==> src/rtl/inst_loader.sv <==
// Boot-time program loader: frames a UART byte stream into big-endian words for the fetcher
// and holds the core in reset until a checksum-verified frame completes. Option: INST_LOADER_TIMEOUT_EN.
module inst_loader #(
    parameter int          MAX_WORDS      = 1024,
    parameter logic [7:0]  SYNC_BYTE      = 8'hA5,
    parameter int          TIMEOUT_CYCLES = 1_000_000
) (
    input  logic        clk,
    input  logic        rst,
    input  logic [7:0]  in_data,
    input  logic        in_valid,
    output logic        in_ready,
    output logic        load_valid,
    output logic [31:0] load_addr,
    output logic [31:0] load_inst,
    output logic        cpu_hold,
    output logic        done,
    output logic        error,
    output logic [15:0] word_count
);

    typedef enum logic [2:0] {
        S_IDLE, S_LEN_HI, S_LEN_LO, S_DATA, S_WRITE, S_CHECK, S_DONE, S_ERROR
    } state_t;

    localparam logic [16:0] MAXW = 17'(MAX_WORDS);

    state_t      r_state;
    logic        r_inReady;
    logic        r_loadValid;
    logic [31:0] r_loadAddr;
    logic [31:0] r_loadInst;
    logic        r_cpuHold;
    logic        r_done;
    logic        r_error;
    logic [15:0] r_wordCount;
    logic [7:0]  r_checksum;
    logic [7:0]  r_lenHi;
    logic [15:0] r_len;
    logic [23:0] r_asm;
    logic [1:0]  r_byteIdx;

    logic        w_xfer;
    logic [15:0] w_len;

    assign w_xfer = in_valid && r_inReady;
    assign w_len  = {r_lenHi, in_data};

`ifdef INST_LOADER_TIMEOUT_EN
    localparam int TW = $clog2(TIMEOUT_CYCLES + 1);
    logic [TW-1:0] r_idleCnt;
    logic          w_counting;
    assign w_counting = (r_state == S_LEN_HI) || (r_state == S_LEN_LO) ||
                        (r_state == S_DATA)   || (r_state == S_CHECK);
`else
    logic w_unusedTimeout;
    assign w_unusedTimeout = ^TIMEOUT_CYCLES;
`endif

    always_ff @(posedge clk) begin
        if (!rst) begin
            r_state     <= S_IDLE;
            r_inReady   <= 1'b1;
            r_loadValid <= 1'b0;
            r_loadAddr  <= '0;
            r_loadInst  <= '0;
            r_cpuHold   <= 1'b1;
            r_done      <= 1'b0;
            r_error     <= 1'b0;
            r_wordCount <= '0;
            r_checksum  <= '0;
            r_lenHi     <= '0;
            r_len       <= '0;
            r_asm       <= '0;
            r_byteIdx   <= '0;
`ifdef INST_LOADER_TIMEOUT_EN
            r_idleCnt   <= '0;
`endif
        end else begin
            r_loadValid <= 1'b0;
            case (r_state)
                S_IDLE, S_DONE, S_ERROR: begin
                    if (w_xfer && in_data == SYNC_BYTE) begin
                        r_state     <= S_LEN_HI;
                        r_cpuHold   <= 1'b1;
                        r_done      <= 1'b0;
                        r_error     <= 1'b0;
                        r_wordCount <= '0;
                        r_checksum  <= '0;
                    end
                end
                S_LEN_HI: begin
                    if (w_xfer) begin
                        r_lenHi <= in_data;
                        r_state <= S_LEN_LO;
                    end
                end
                S_LEN_LO: begin
                    if (w_xfer) begin
                        r_len <= w_len;
                        if (w_len == 16'd0 || {1'b0, w_len} > MAXW) begin
                            r_state <= S_ERROR;
                            r_error <= 1'b1;
                        end else begin
                            r_state   <= S_DATA;
                            r_byteIdx <= '0;
                        end
                    end
                end
                S_DATA: begin
                    if (w_xfer) begin
                        r_asm      <= {r_asm[15:0], in_data};
                        r_checksum <= r_checksum ^ in_data;
                        r_byteIdx  <= r_byteIdx + 2'd1;
                        // Write strobe lands in the cycle right after the 4th byte handshake.
                        if (r_byteIdx == 2'd3) begin
                            r_loadInst  <= {r_asm, in_data};
                            r_loadAddr  <= {14'd0, r_wordCount, 2'b00};
                            r_loadValid <= 1'b1;
                            r_inReady   <= 1'b0;
                            r_state     <= S_WRITE;
                        end
                    end
                end
                S_WRITE: begin
                    r_inReady   <= 1'b1;
                    r_wordCount <= r_wordCount + 16'd1;
                    if (r_wordCount + 16'd1 == r_len) begin
                        r_state <= S_CHECK;
                    end else begin
                        r_state <= S_DATA;
                    end
                end
                S_CHECK: begin
                    if (w_xfer) begin
                        if (in_data == r_checksum) begin
                            r_state   <= S_DONE;
                            r_cpuHold <= 1'b0;
                            r_done    <= 1'b1;
                        end else begin
                            r_state <= S_ERROR;
                            r_error <= 1'b1;
                        end
                    end
                end
                default: r_state <= S_IDLE;
            endcase
`ifdef INST_LOADER_TIMEOUT_EN
            // A stalled sender inside a frame aborts it; overrides the case above.
            if (w_counting) begin
                if (w_xfer) begin
                    r_idleCnt <= '0;
                end else if (r_idleCnt == TW'(TIMEOUT_CYCLES - 1)) begin
                    r_idleCnt <= '0;
                    r_state   <= S_ERROR;
                    r_error   <= 1'b1;
                end else begin
                    r_idleCnt <= r_idleCnt + 1'b1;
                end
            end else begin
                r_idleCnt <= '0;
            end
`endif
        end
    end

    assign in_ready   = r_inReady;
    assign load_valid = r_loadValid;
    assign load_addr  = r_loadAddr;
    assign load_inst  = r_loadInst;
    assign cpu_hold   = r_cpuHold;
    assign done       = r_done;
    assign error      = r_error;
    assign word_count = r_wordCount;

endmodule

==> config.mk <==
export PLATFORM = asap7
export DESIGN_NAME = inst_loader
export DESIGN_NICKNAME = d
export VERILOG_FILES = /design/src/rtl/inst_loader.sv
export SDC_FILE = /design/constraint.sdc
export NUM_CORES = 1
export LEC_CHECK = 0
export ABC_AREA = 1
export BUFFER_PORTS_ARGS = -buffer_cell BUFx2_ASAP7_75t_R
export CORE_UTILIZATION = 45
export CORNER = TC
export CTS_CLUSTER_DIAMETER = 30
export DETAILED_ROUTE_END_ITERATION = 10
export HOLD_SLACK_MARGIN = 12.0
export PLACE_DENSITY = 0.73
export SYNTH_ARGS = -nofsm -noshare
export SYNTH_HDL_FRONTEND = slang
export SYNTH_SLANG_ARGS = --single-unit
export TNS_END_PERCENT = 10
==> constraint.sdc <==
# times in ps, capacitances in fF
create_clock -name clk -period 323 [get_ports clk]
set_input_delay 48.45 -clock clk [delete_from_list [all_inputs] [get_ports clk]]
set_output_delay 48.45 -clock clk [all_outputs]
set_load 1 [all_outputs]
==> asap7_excerpts/config.mk <==
# Excerpt of asap7/config.mk
# The design's config.mk overrides what is set with ?=.
export DONT_USE_CELLS          = *x1p*_ASAP7* *xp*_ASAP7*
export DONT_USE_CELLS          += SDF* ICG*
export MIN_ROUTING_LAYER       ?= M2
export MIN_CLK_ROUTING_LAYER   ?= M4
export MAX_ROUTING_LAYER       ?= M7
==> asap7_excerpts/tech.lef <==
# Excerpt of asap7/lef/asap7_tech_1x_201209.lef
LAYER M2
  TYPE ROUTING ;
  DIRECTION HORIZONTAL ;
  WIDTH 0.018 ;
  PITCH 0.045 0.036 ;
END M2
LAYER M3
  TYPE ROUTING ;
  DIRECTION VERTICAL ;
  PITCH 0.036 ;
  WIDTH 0.018 ;
END M3
LAYER M4
  TYPE ROUTING ;
  DIRECTION HORIZONTAL ;
  PITCH 0.048 ;
  WIDTH 0.024 ;
END M4
LAYER M5
  TYPE ROUTING ;
  DIRECTION VERTICAL ;
  PITCH 0.048 ;
  WIDTH 0.024 ;
END M5
LAYER M6
  TYPE ROUTING ;
  DIRECTION HORIZONTAL ;
  PITCH 0.064 ;
  WIDTH 0.032 ;
END M6
LAYER M7
  TYPE ROUTING ;
  DIRECTION VERTICAL ;
  PITCH 0.064 ;
  WIDTH 0.032 ;
  TYPE ROUTING ;
  DIRECTION VERTICAL ;
END M7
# Excerpt of asap7/lef/asap7sc7p5t_28_R_1x_220121a.lef
SITE asap7sc7p5t
  CLASS CORE ;
  SIZE 0.054 BY 0.270 ;
END asap7sc7p5t
==> asap7_excerpts/setRC.tcl <==
# Excerpt of asap7/setRC.tcl
# Resistance in kohm and capacitance in fF, per um of wire. Final timing uses extracted values instead.
set_layer_rc -layer M2 -resistance 4.62311E-02 -capacitance 1.84542E-01
set_layer_rc -layer M3 -resistance 3.63251E-02 -capacitance 1.53955E-01
set_layer_rc -layer M4 -resistance 2.03083E-02 -capacitance 1.89434E-01
set_layer_rc -layer M5 -resistance 1.93005E-02 -capacitance 1.71593E-01
set_layer_rc -layer M6 -resistance 1.18619E-02 -capacitance 1.76146E-01
set_layer_rc -layer M7 -resistance 1.25311E-02 -capacitance 1.47030E-01
set_wire_rc -signal -resistance 3.23151E-02 -capacitance 1.73323E-01
set_wire_rc -clock -resistance 5.13971E-02 -capacitance 1.44549E-01
==> asap7_excerpts/cells.lib <==
/* An excerpt, not the whole library; the values are those that the flow read. It holds, for a
   selection of cell families, the type with the most instances after synthesis of run 1. It also
   covers part of the worst setup path after layout of run 1. Delay tables are given for some arcs
   of that path, cut to the rows and columns near its slews and loads. The other tables are samples,
   cut to their first index points. All files have the units and conditions of the first. Other
   cells, attributes and tables are omitted. */
/* asap7/lib/NLDM/asap7sc7p5t_AO_RVT_TT_nldm_211120.lib.gz */
library (asap7sc7p5t_AO_RVT_TT_nldm_211120) {
  delay_model : table_lookup;
  capacitive_load_unit (1,ff);
  leakage_power_unit : "1pW";
  time_unit : "1ps";
  voltage_unit : "1V";
  nom_temperature : 25;
  nom_voltage : 0.7;
  operating_conditions (PVT_0P7V_25C) {
    process : 1;
    temperature : 25;
    voltage : 0.7;
  }
  lu_table_template (delay_template_7x7_x1) {
    variable_1 : input_net_transition;
    variable_2 : total_output_net_capacitance;
  }
  cell (AOI21x1_ASAP7_75t_R) {
    area : 0.11664;
    pin (Y) {
      direction : output;
      function : "(!A1 * !B) + (!A2 * !B)";
      timing () {
        related_pin : "A2";
        timing_sense : negative_unate;
        timing_type : combinational;
        cell_fall (delay_template_7x7_x1) {
          index_1 ("10, 20");
          index_2 ("0.72, 1.44");
          values ( \
            "9.02455, 11.1392", \
            "10.9649, 13.3614" \
          );
        }
      }
    }
    pin (A1) {
      direction : input;
      capacitance : 1.11252;
    }
    pin (A2) {
      direction : input;
      capacitance : 0.963289;
    }
    pin (B) {
      direction : input;
      capacitance : 1.13437;
    }
  }
}
/* asap7/lib/NLDM/asap7sc7p5t_INVBUF_RVT_TT_nldm_220122.lib.gz */
library (asap7sc7p5t_INVBUF_RVT_TT_nldm_211120) {
  lu_table_template (delay_template_7x7_x1) {
    variable_1 : input_net_transition;
    variable_2 : total_output_net_capacitance;
  }
  cell (INVx1_ASAP7_75t_R) {
    area : 0.04374;
    leakage_power () {
      value : 51.1588;
    }
    pin (Y) {
      direction : output;
      function : "!A";
      timing () {
        related_pin : "A";
        timing_sense : negative_unate;
        timing_type : combinational;
        cell_fall (delay_template_7x7_x1) {
          index_1 ("20, 40");
          index_2 ("0.72, 1.44");
          values ( \
            "10.1061, 13.3743", \
            "13.269, 17.8226" \
          );
        }
      }
    }
    pin (A) {
      direction : input;
      capacitance : 0.619928;
    }
  }
}
/* asap7/lib/NLDM/asap7sc7p5t_OA_RVT_TT_nldm_211120.lib.gz */
library (asap7sc7p5t_OA_RVT_TT_nldm_211120) {
  power_lut_template (power_template_7x7_x1) {
    variable_1 : input_transition_time;
    variable_2 : total_output_net_capacitance;
  }
  cell (OA21x2_ASAP7_75t_R) {
    area : 0.10206;
    leakage_power () {
      value : 177.822;
    }
    pin (Y) {
      direction : output;
      function : "(A1 * B) + (A2 * B)";
      internal_power () {
        related_pin : "B";
        when : "(!A1 * A2)";
        rise_power (power_template_7x7_x1) {
          index_1 ("5, 10");
          index_2 ("1.44, 2.88, 5.76");
          values ( \
            "0.171632, 0.179926, 0.188341", \
            "0.167973, 0.176017, 0.184647" \
          );
        }
      }
    }
    pin (A1) {
      direction : input;
      capacitance : 0.554684;
    }
    pin (A2) {
      direction : input;
      capacitance : 0.584891;
    }
    pin (B) {
      direction : input;
      capacitance : 0.572654;
    }
  }
}
/* asap7/lib/NLDM/asap7sc7p5t_SEQ_RVT_TT_nldm_220123.lib */
library (asap7sc7p5t_SEQ_RVT_TT_nldm_220123) {
  lu_table_template (delay_template_7x7) {
    variable_1 : input_net_transition;
    variable_2 : total_output_net_capacitance;
  }
  power_lut_template (passive_power_template_7x1) {
    variable_1 : input_transition_time;
  }
  cell (DFFHQNx1_ASAP7_75t_R) {
    area : 0.2916;
    leakage_power () {
      value : 229.737;
    }
    pin (QN) {
      direction : output;
      function : "IQN";
      timing () {
        related_pin : "CLK";
        timing_sense : non_unate;
        timing_type : rising_edge;
        cell_rise (delay_template_7x7) {
          index_1 ("10, 20");
          index_2 ("1.44, 2.88");
          values ( \
            "53.4897, 61.4278", \
            "56.7494, 64.6866" \
          );
        }
      }
    }
    pin (CLK) {
      direction : input;
      capacitance : 0.474736;
      internal_power () {
        when : "(!D * !QN)";
        fall_power (passive_power_template_7x1) {
          index_1 ("5, 10, 20");
          values ( \
            "0.573837, 0.570405, 0.564506" \
          );
        }
      }
    }
    pin (D) {
      direction : input;
      capacitance : 0.558822;
    }
    ff (IQN,IQNN) {
      clocked_on : "CLK";
      next_state : "!D";
    }
  }
}
/* asap7/lib/NLDM/asap7sc7p5t_SIMPLE_RVT_TT_nldm_211120.lib.gz */
library (asap7sc7p5t_SIMPLE_RVT_TT_nldm_211120) {
  lu_table_template (delay_template_7x7_x1) {
    variable_1 : input_net_transition;
    variable_2 : total_output_net_capacitance;
  }
  cell (NAND3x1_ASAP7_75t_R) {
    area : 0.16038;
    pin (Y) {
      direction : output;
      function : "(!A) + (!B) + (!C)";
      timing () {
        related_pin : "C";
        timing_sense : negative_unate;
        timing_type : combinational;
        cell_rise (delay_template_7x7_x1) {
          index_1 ("5, 10, 20");
          index_2 ("0.72, 1.44, 2.88");
          values ( \
            "14.3308, 17.3499, 23.2327", \
            "15.9856, 19.0814, 24.9986", \
            "19.6811, 22.6392, 28.6298" \
          );
        }
      }
    }
    pin (A) {
      direction : input;
      capacitance : 1.29358;
    }
    pin (B) {
      direction : input;
      capacitance : 1.26033;
    }
    pin (C) {
      direction : input;
      capacitance : 1.208;
    }
  }
  cell (NOR2x1_ASAP7_75t_R) {
    area : 0.08748;
    pin (Y) {
      direction : output;
      function : "(!A * !B)";
      timing () {
        related_pin : "A";
        timing_sense : negative_unate;
        timing_type : combinational;
        cell_fall (delay_template_7x7_x1) {
          index_1 ("20, 40, 80");
          index_2 ("1.44, 2.88, 5.76");
          values ( \
            "16.4268, 21.2972, 30.6636", \
            "21.9899, 28.065, 37.7846", \
            "29.4085, 37.7984, 50.833" \
          );
        }
      }
    }
    pin (A) {
      direction : input;
      capacitance : 1.00136;
    }
    pin (B) {
      direction : input;
      capacitance : 1.01718;
    }
  }
}
Cells and area after synthesis of run 1, for the excerpt's cell types
- instances and area (cell ; count ; total area (µm²)):
    INVx1 ; 162 ; 7.086
    DFFHQNx1 ; 130 ; 37.908
    OA21x2 ; 116 ; 11.839
    NOR2x1 ; 59 ; 5.161
    AOI21x1 ; 17 ; 1.983
    NAND3x1 ; 10 ; 1.604
    other types (25) ; 302 ; 30.589
    all cells ; 796 ; 96.170

Slew, load and delay along the final worst setup path of run 1
Loads are pin plus wire capacitance. Wire resistance can move a delay away from a plain table lookup.
- kind: register to register
- launch clock arrival: 85.7 ps
- arcs (cell ; arc ; transitions ; input wire delay (ps) ; input transition (ps) ; fanout ; load (fF) ; cell delay (ps)):
    DFFHQNx1 ; CLK to QN ; rise to rise ; 0.0 ; 14.6 ; 3 ; 2.83 ; 62.5
    NOR2x1 ; A to Y ; rise to fall ; 0.2 ; 37.1 ; 3 ; 3.30 ; 28.4
    NAND2x1 ; B to Y ; fall to rise ; 0.4 ; 32.6 ; 2 ; 2.53 ; 25.5
    NOR2x1 ; B to Y ; rise to fall ; 0.1 ; 32.2 ; 5 ; 5.01 ; 30.7
    XOR2x2 ; A to Y ; fall to fall ; 0.5 ; 42.8 ; 2 ; 1.82 ; 38.9
    NAND2x1 ; B to Y ; fall to rise ; 0.2 ; 13.8 ; 1 ; 1.08 ; 12.9
    AOI21x1 ; A2 to Y ; rise to fall ; 0.1 ; 18.8 ; 1 ; 1.27 ; 12.5
    NAND3x1 ; C to Y ; fall to rise ; 0.1 ; 16.5 ; 2 ; 2.17 ; 24.3
    INVx1 ; A to Y ; rise to fall ; 0.4 ; 31.9 ; 1 ; 0.98 ; 13.4
    NAND2x1 ; A to Y ; fall to rise ; 0.0 ; 14.3 ; 1 ; 1.02 ; 14.9
    OAI21x1 ; A2 to Y ; rise to fall ; 0.1 ; 16.5 ; 1 ; 1.24 ; 12.0
    AOI21x1 ; A2 to Y ; fall to rise ; 0.2 ; 21.5 ; 1 ; 0.70 ; 14.3
- arrival time: 378.4 ps
- data required time: 394.6 ps
- setup slack: 16.2 ps

==> impl_metrics.py, run 1 <==
metrics = {
    "outcome": {
        "status": "completed",
    },
    "routing": {
        "dr_total_vias": 6647,
        "wl_m3_um": 879,
        "firstDrtPassIters": 4,
        "wire_per_inst_um": 1.85,
        "viasPerCell": 6.51,
        "routedLengthm2_um": 796,
        "drt_iter0_drc": 194,
        "m4_length_um": 170,
        "finalWirelength_um": 1890,
        "post-route-drc-count": 0,
        "drtAntennaViolNets": 0,
    },
    "floorplanning": {
        "initial_core_util_pct": 46.1,
        "die_w_um": 16.6,
        "ios": 96,
        "core_area_um2": 209,
        "die_area_um2": 276,
        "die_h_um": 16.6,
        "rows": 53,
    },
    "pwr": {
        "p_comb_share_pct": 22.6,
        "totalPowerFinal_w": 0.00156,
        "switching_share_pct": 28.3,
        "intPower_w": 0.00112,
        "p_leak_nw": 117,
        "pwr-share-clk_pct": 40.8,
        "switching_power_w": 0.000440,
        "vdd_drop_max_uv": 5570,
        "pwr_density_cell_nw_per_um2": 13800,
        "p_seq_share_pct": 36.6,
    },
    "placement": {
        "dp.cells": 972,
        "dp_hpwl_um": 1330,
        "io_buffers": 79,
        "dp_slack_ps": 15.8,
        "place_congestion": 0.585,
    },
    "sta": {
        "layout_setup_ws_ps": 16.2,
        "rsz0062_at_grt": "false",
        "fin_crit_sh_pct": 95.0,
        "worst_slew_pin_slew_ps": 116,
        "timing.hold.ws_ps": 15.7,
        "relSlewSlack_pct": 63.9,
        "hold_violations": 0,
        "finalClockSkew_ps": 9.42,
        "period_minus_slack_ps": 307,
        "setup_violations": 0,
        "max_freq_mhz": 3260,
        "setup_tns_ps": 0,
        "final_max_slew_viol_count": 0,
    },
    "worst_setup_path": {
        "worst_r2r_endpoint": "r_state[1]$_SDFFE_PN0P_",
        "reg2reg_from": "word_count[3]$_SDFFE_PN0P_",
        "crit_start": "word_count[3]$_SDFFE_PN0P_",
        "crit_family": "simple AND/OR/NAND/NOR gates",
        "rr_worst_depth": 11,
        "path_cells": "NOR2x1 -> NAND2x1 -> NOR2x1 -> XOR2x2 -> NAND2x1 -> AOI21x1 -> NAND3x1 -> INVx1 -> NAND2x1 -> OAI21x1 -> AOI21x1",
        "slowest_stage": "DFFHQNx1",
        "critPathMaxStageDelay_ps": 63,
        "path_buf_inv": 1,
        "cp.arrival_ps": 378,
        "cp-end-kind": "flop",
        "reg2reg_slack_ps": 16,
        "required_ps": 395,
        "cp_num_cells": 11,
        "path_class": "reg2reg",
        "critPathLaunchType": "flop",
        "setup.worst_path.end": "r_state[1]$_SDFFE_PN0P_",
        "crit_fanout": 5,
        "cpMostUsedCell": "NAND2x1",
    },
    "layout": {
        "finalNetCount": 913,
        "syn_to_final_growth_pct": 17.2,
        "drive_above_1_share_pct": 39.0,
        "final_cells": 1021,
        "diodes": 0,
    },
    "logic_synthesis": {
        "synth_top_area_cell": "DFFHQNx1",
        "synth_area_per_cell_um2": 0.121,
        "synth_top_area_share_pct": 39.4,
        "synth.yosys.seq_area_share_pct": 39.4,
        "syn-cell-area_um2": 96.2,
        "ys_top_cells_by_area": "DFFHQNx1 39%, OA21x2 12%, INVx1 7.4%",
        "async_flop_share_pct": 0,
        "yosysMostFrequentCell": "INVx1",
        "ys_types": 31,
        "yosys_warnings": 1,
        "ys_seq_elements": 130,
        "yosys_most_used_dff": "DFFHQNx1",
        "synth_common_cells": "162 x INVx1, 130 x DFFHQNx1, 116 x OA21x2, 64 x NAND2x1, 59 x NOR2x1",
        "netlist_instances": 796,
    },
    "clock_network": {
        "cts_tree": "built",
        "clk_latency_ps": 88,
        "clk_pin_slew_ps": 16,
        "hold_buffers": 15,
        "cts_made_buffers": 17,
        "cts-root-buf": "BUFx4",
        "ctsResizeCount": 0,
        "h-tree-depth": 4,
        "postCtsSetupBuffers": 0,
        "clockBufferDepth": 2,
        "cts_sinks": 130,
    },
    "global_route": {
        "grt.overflow.total": 0,
        "grt_max_degree": 49,
        "grt_first_pass_wirelength_um": 3020,
        "grt_use_total_pct": 8.42,
        "grt_pass1_vias": 6101,
    },
    "min_path": {
        "hp-class": "in2reg",
    },
    "run": {
        "cap_viol_max_count": 0,
    },
}
[state kept, by name, indices dropped and copies added, names as in the netlist, 2 cells and up]
name        cells
r_checksum      8
r_lenHi         8
r_len          16
r_byteIdx       2
r_state         3
load_addr      16
load_inst      32
word_count     16
r_asm          24
[power groups by stage]
stage | clock, W | combinational, W | sequential [W]
after floorplan | 0 | 0.000302 | 0.000583
after global placement | 0 | 0.000345 | 0.000585
after detailed placement | 0 | 0.000346 | 0.000585
after CTS | 0.000638 | 0.000352 | 0.000570
after global routing | 0.000652 | 0.000371 | 0.000571
final | 0.000635 | 0.000352 | 0.000570
[cell usage in the layout (no fill, tap or decap), types with 18 or more instances in the layout]
cell and n:
NAND2x1 64, BUFx10 19, OA21x2 116, DFFHQNx1 130
INVx1 162, BUFx3 25, OAI21x1 19, OA211x2 24
AND3x1 25, AND2x2 22, XOR2x2 18, AO21x1 20
BUFx2 97, NOR2x1 58
[metal layers]
layer | track usage [%] | part of all wire, % | up-vias
M1 | - | - | 2711
M3 | 15.5 | 46 | 365
M4 | 2.66 | 9.0 | 63
M5 | 2.21 | 2.4 | 0
M2 | 20.9 | 42 | 3508
M7 | 0 | 0 | -
M6 | 0 | 0 | 0
[metrics by stage]
stage	util [%]	cell area, um2
floorplan	-	96.9
global placement	50.2	105
detailed placement	50.2	105
CTS	53.9	113
global route	54.0	113
finish	54.0	113
[cells by family after synthesis]
group / after synthesis / share of synthesized area [%]
compound gates: 223 / 25.3
other cells: 1 / 0.0455
flops: 130 / 39.4
buf+inv: 219 / 11.7
xor+xnor: 19 / 3.17
simple gates: 204 / 20.4
[tightest hold or removal path: stages]
cell and delay [ps]:
BUFx2 15, BUFx2 26, AO22x2 24
[final cells by class]
type | instances | area, um2
tie | 16 | 0.700
timing repair buffer | 126 | 9.91
clock buffer | 27 | 6.36
inverter | 165 | 7.26
fill | 1083 | 95.9
clock inverter | 5 | 0.437
multi-input combinational | 446 | 47.0
tap | 106 | 3.09
sequential | 130 | 37.9
[how the worst min path moves through the flow]
stage / cells past startpoint / startpoint / end
3_3_place_gp: 1 / r_byteIdx[1]$_SDFFE_PN0P_ / r_byteIdx[1]$_SDFFE_PN0P_
3_5_place_dp: 1 / r_byteIdx[1]$_SDFFE_PN0P_ / r_byteIdx[1]$_SDFFE_PN0P_
5_1_grt: 2 / rst / r_byteIdx[0]$_SDFFE_PN0P_
2_1_floorplan: 1 / r_byteIdx[1]$_SDFFE_PN0P_ / r_byteIdx[1]$_SDFFE_PN0P_
4_1_cts: 3 / in_data[4] / r_asm[4]$_SDFFE_PN0P_
6_report: 3 / in_data[7] / load_inst[7]$_SDFFE_PN0P_
Power figures use the tool's default switching activity.
==> run 2, diff against run 1 <==
--- a/config.mk
+++ b/config.mk
@@ -5,14 +5,16 @@
 export SDC_FILE = /design/constraint.sdc
 export NUM_CORES = 1
 export LEC_CHECK = 0
-export ABC_AREA = 1
 export BUFFER_PORTS_ARGS = -buffer_cell BUFx2_ASAP7_75t_R
-export CORE_UTILIZATION = 45
+export CELL_PAD_IN_SITES_DETAIL_PLACEMENT = 1
+export CELL_PAD_IN_SITES_GLOBAL_PLACEMENT = 2
+export CORE_UTILIZATION = 34
 export CORNER = TC
 export CTS_CLUSTER_DIAMETER = 30
 export DETAILED_ROUTE_END_ITERATION = 10
 export HOLD_SLACK_MARGIN = 12.0
-export PLACE_DENSITY = 0.73
+export MAX_ROUTING_LAYER = M5
+export PLACE_DENSITY = 0.82
 export SYNTH_ARGS = -nofsm -noshare
 export SYNTH_HDL_FRONTEND = slang
 export SYNTH_SLANG_ARGS = --single-unit
==> impl_metrics.py, run 2 <==
metrics = {
    "outcome": {
        "status": "finished, violations left",
        "violations": "setup timing",
    },
    "clock_network": {
        "cts_tree": "built",
        "clk_latency_ps": 85,
        "clk_pin_slew_ps": 17,
        "cts_made_buffers": 17,
        "cts-root-buf": "BUFx4",
        "h-tree-depth": 4,
        "clockBufferDepth": 2,
        "cts_sinks": 130,
    },
    "logic_synthesis": {
        "synth_area_per_cell_um2": 0.124,
        "async_flop_share_pct": 0,
        "netlist_instances": 758,
        "syn-cell-area_um2": 94.2,
        "yosysMostFrequentCell": "DFFHQNx1",
        "synth_top_area_cell": "DFFHQNx1",
        "ys_types": 32,
        "synth.yosys.seq_area_share_pct": 40.3,
        "ys_top_cells_by_area": "DFFHQNx1 40%, OA211x2 13%, NAND2x1 7.6%",
        "yosys_warnings": 1,
        "ys_seq_elements": 130,
        "synth_top_area_share_pct": 40.3,
        "synth_common_cells": "130 x DFFHQNx1, 114 x INVx1, 103 x OA211x2, 82 x NAND2x1, 72 x BUFx2",
        "yosys_most_used_dff": "DFFHQNx1",
    },
    "sta": {
        "max_freq_mhz": 3000,
        "finalClockSkew_ps": 6.03,
        "fin_crit_sh_pct": 103,
        "rsz0062_at_grt": "true",
        "period_minus_slack_ps": 333,
        "final_max_slew_viol_count": 0,
        "hold_violations": 0,
        "setup_violations": 1,
        "setup_tns_ps": -9.97,
        "worst_slew_pin_slew_ps": 147,
        "relSlewSlack_pct": 54.1,
        "layout_setup_ws_ps": -9.97,
        "timing.hold.ws_ps": 19.7,
    },
    "worst_setup_path": {
        "cp-end-kind": "flop",
        "required_ps": 393,
        "cp.arrival_ps": 403,
        "critPathLaunchType": "flop",
        "path_class": "reg2reg",
        "rr_worst_depth": 8,
        "crit_fanout": 4,
        "reg2reg_from": "word_count[3]$_SDFFE_PN0P_",
        "reg2reg_slack_ps": -10,
        "worst_r2r_endpoint": "r_state[2]$_SDFFE_PN0P_",
    },
    "run": {
        "cap_viol_max_count": 0,
    },
    "pwr": {
        "pwr_density_cell_nw_per_um2": 13400,
        "totalPowerFinal_w": 0.00148,
        "vdd_drop_max_uv": 5050,
        "p_leak_nw": 116,
    },
    "min_path": {
        "hold_start": "in_data[2]",
        "min_to": "r_lenHi[2]$_SDFFE_PN0P_",
        "hp-class": "in2reg",
        "holdPathStages": 3,
    },
    "routing": {
        "firstDrtPassIters": 4,
        "drt_iter0_drc": 156,
        "dr_total_vias": 6742,
        "wire_per_inst_um": 2.11,
        "finalWirelength_um": 2100,
        "viasPerCell": 6.79,
        "post-route-drc-count": 0,
        "drtAntennaViolNets": 0,
    },
    "floorplanning": {
        "initial_core_util_pct": 34.5,
        "core_area_um2": 273,
        "die_w_um": 18.6,
        "die_area_um2": 347,
        "die_h_um": 18.6,
        "ios": 96,
        "rows": 61,
    },
    "global_route": {
        "grt_max_degree": 43,
        "grt_first_pass_wirelength_um": 3290,
        "top_usage_layer": "M2",
        "grt_use_total_pct": 9.69,
        "grtUsagem2_pct": 18.3,
        "grt_pass1_vias": 6406,
        "use_m3_pct": 14.1,
        "grt.overflow.total": 0,
        "grtUsagem4_pct": 1.82,
    },
    "layout": {
        "final_cells": 993,
        "nFillCells": 1698,
        "drive_above_1_share_pct": 42.6,
        "syn_to_final_growth_pct": 17.6,
        "final_common_cell": "DFFHQNx1",
        "finalNetCount": 869,
        "diodes": 0,
        "largest_reg_flops": 32,
        "final_cell_mix": "130 x DFFHQNx1, 113 x INVx1, 103 x OA211x2",
    },
    "placement": {
        "io_buffers": 79,
        "place_congestion": 0.604,
        "dp_slack_ps": -13.6,
        "dp_hpwl_um": 1530,
        "dp.cells": 957,
    },
}
## run 2: changes by cell type in the layout (fill, tap and decap cells not counted), moves of 13 or more
cell     before  now
AO21x1       20   33
AO22x1       17    0
BUFx2        97   82
BUFx3        25   56
INVx1       162  113
NAND2x1      64   81
NOR2x1       58   18
OA211x2      24  103
OA21x2      116   34
OAI21x1      19    5
OR2x2         0   13
OR3x1         2   34
XNOR2x2       1   16
## run 2: logic make-up after synthesis
family | Yosys count | share of synthesized area, %
AO/OA/AOI/OAI | 197 | 23.1
XOR/XNOR | 27 | 4.61
adder cells (fa/ha/maj) | 1 | 0.139
buffers and inverters | 193 | 11.7
flip-flops | 130 | 40.3
other | 1 | 0.0465
AND/OR/NAND/NOR | 209 | 20.1
## run 2: critical path, cell delays in order (launching register included)
cell,delay [ps]
DFFHQNx1,54
OR5x1,53
BUFx3,28
OR3x1,33
AO21x1,24
XNOR2x2,29
AND5x1,38
AND4x2,37
OA21x2,23
## run 2: worst max path at each step
stage                                           from                 endpoint  slack, ps
after floorplan           word_count[4]$_SDFFE_PN0P_  r_state[2]$_SDFFE_PN0P_        -58
after global placement    word_count[4]$_SDFFE_PN0P_  r_state[2]$_SDFFE_PN0P_        -12
after CTS                 word_count[3]$_SDFFE_PN0P_  r_state[2]$_SDFFE_PN0P_        -10
after global routing      word_count[3]$_SDFFE_PN0P_  r_state[2]$_SDFFE_PN0P_        -17
final                     word_count[3]$_SDFFE_PN0P_  r_state[2]$_SDFFE_PN0P_        -10
after detailed placement  word_count[4]$_SDFFE_PN0P_  r_state[2]$_SDFFE_PN0P_        -14
## run 2: area by class of cell
class	instances	area, um2	share of cell area (%)
tie cells	16	0.700	0.632
inverters	114	5.00	4.52
flip-flops and latches	130	37.9	34.2
clock buffers	19	4.01	3.62
multi-input cells	434	45.2	40.9
repair buffers	145	11.9	10.7
well taps	122	3.56	3.21
clock inverters	13	2.42	2.19
## run 2: report_power, final
part	leakage [nW]	switching (W)	internal, W
clock	8.12	0.000245	0.000290
combinational	78.9	0.000190	0.000183
sequential	28.5	0.0000323	0.000543
total	116	0.000467	0.00102
## run 2: metrics by stage
| step | area [um2] | utilization, % |
|---|---|---|
| floorplan | 94.8 | - |
| global placement | 104 | 38.1 |
| detailed placement | 104 | 38.1 |
| CTS | 111 | 40.5 |
| global route | 111 | 40.6 |
| finish | 111 | 40.6 |
## run 2: timing repair
item | CTS | global route
hold buffers | 3 | 0
hold endpoints to repair | 6 | 0
pin swaps | 1 | 1
resized for setup | 0 | 1
setup buffers | 1 | 0
setup endpoints to repair | 1 | 18
## run 2: metal layers
layer  up-vias  wire length [um]
M5           0                56
M1        2703                 -
M4          67               116
M2        3715               948
M3         257               974
M6           0                 0
M7           -                 0
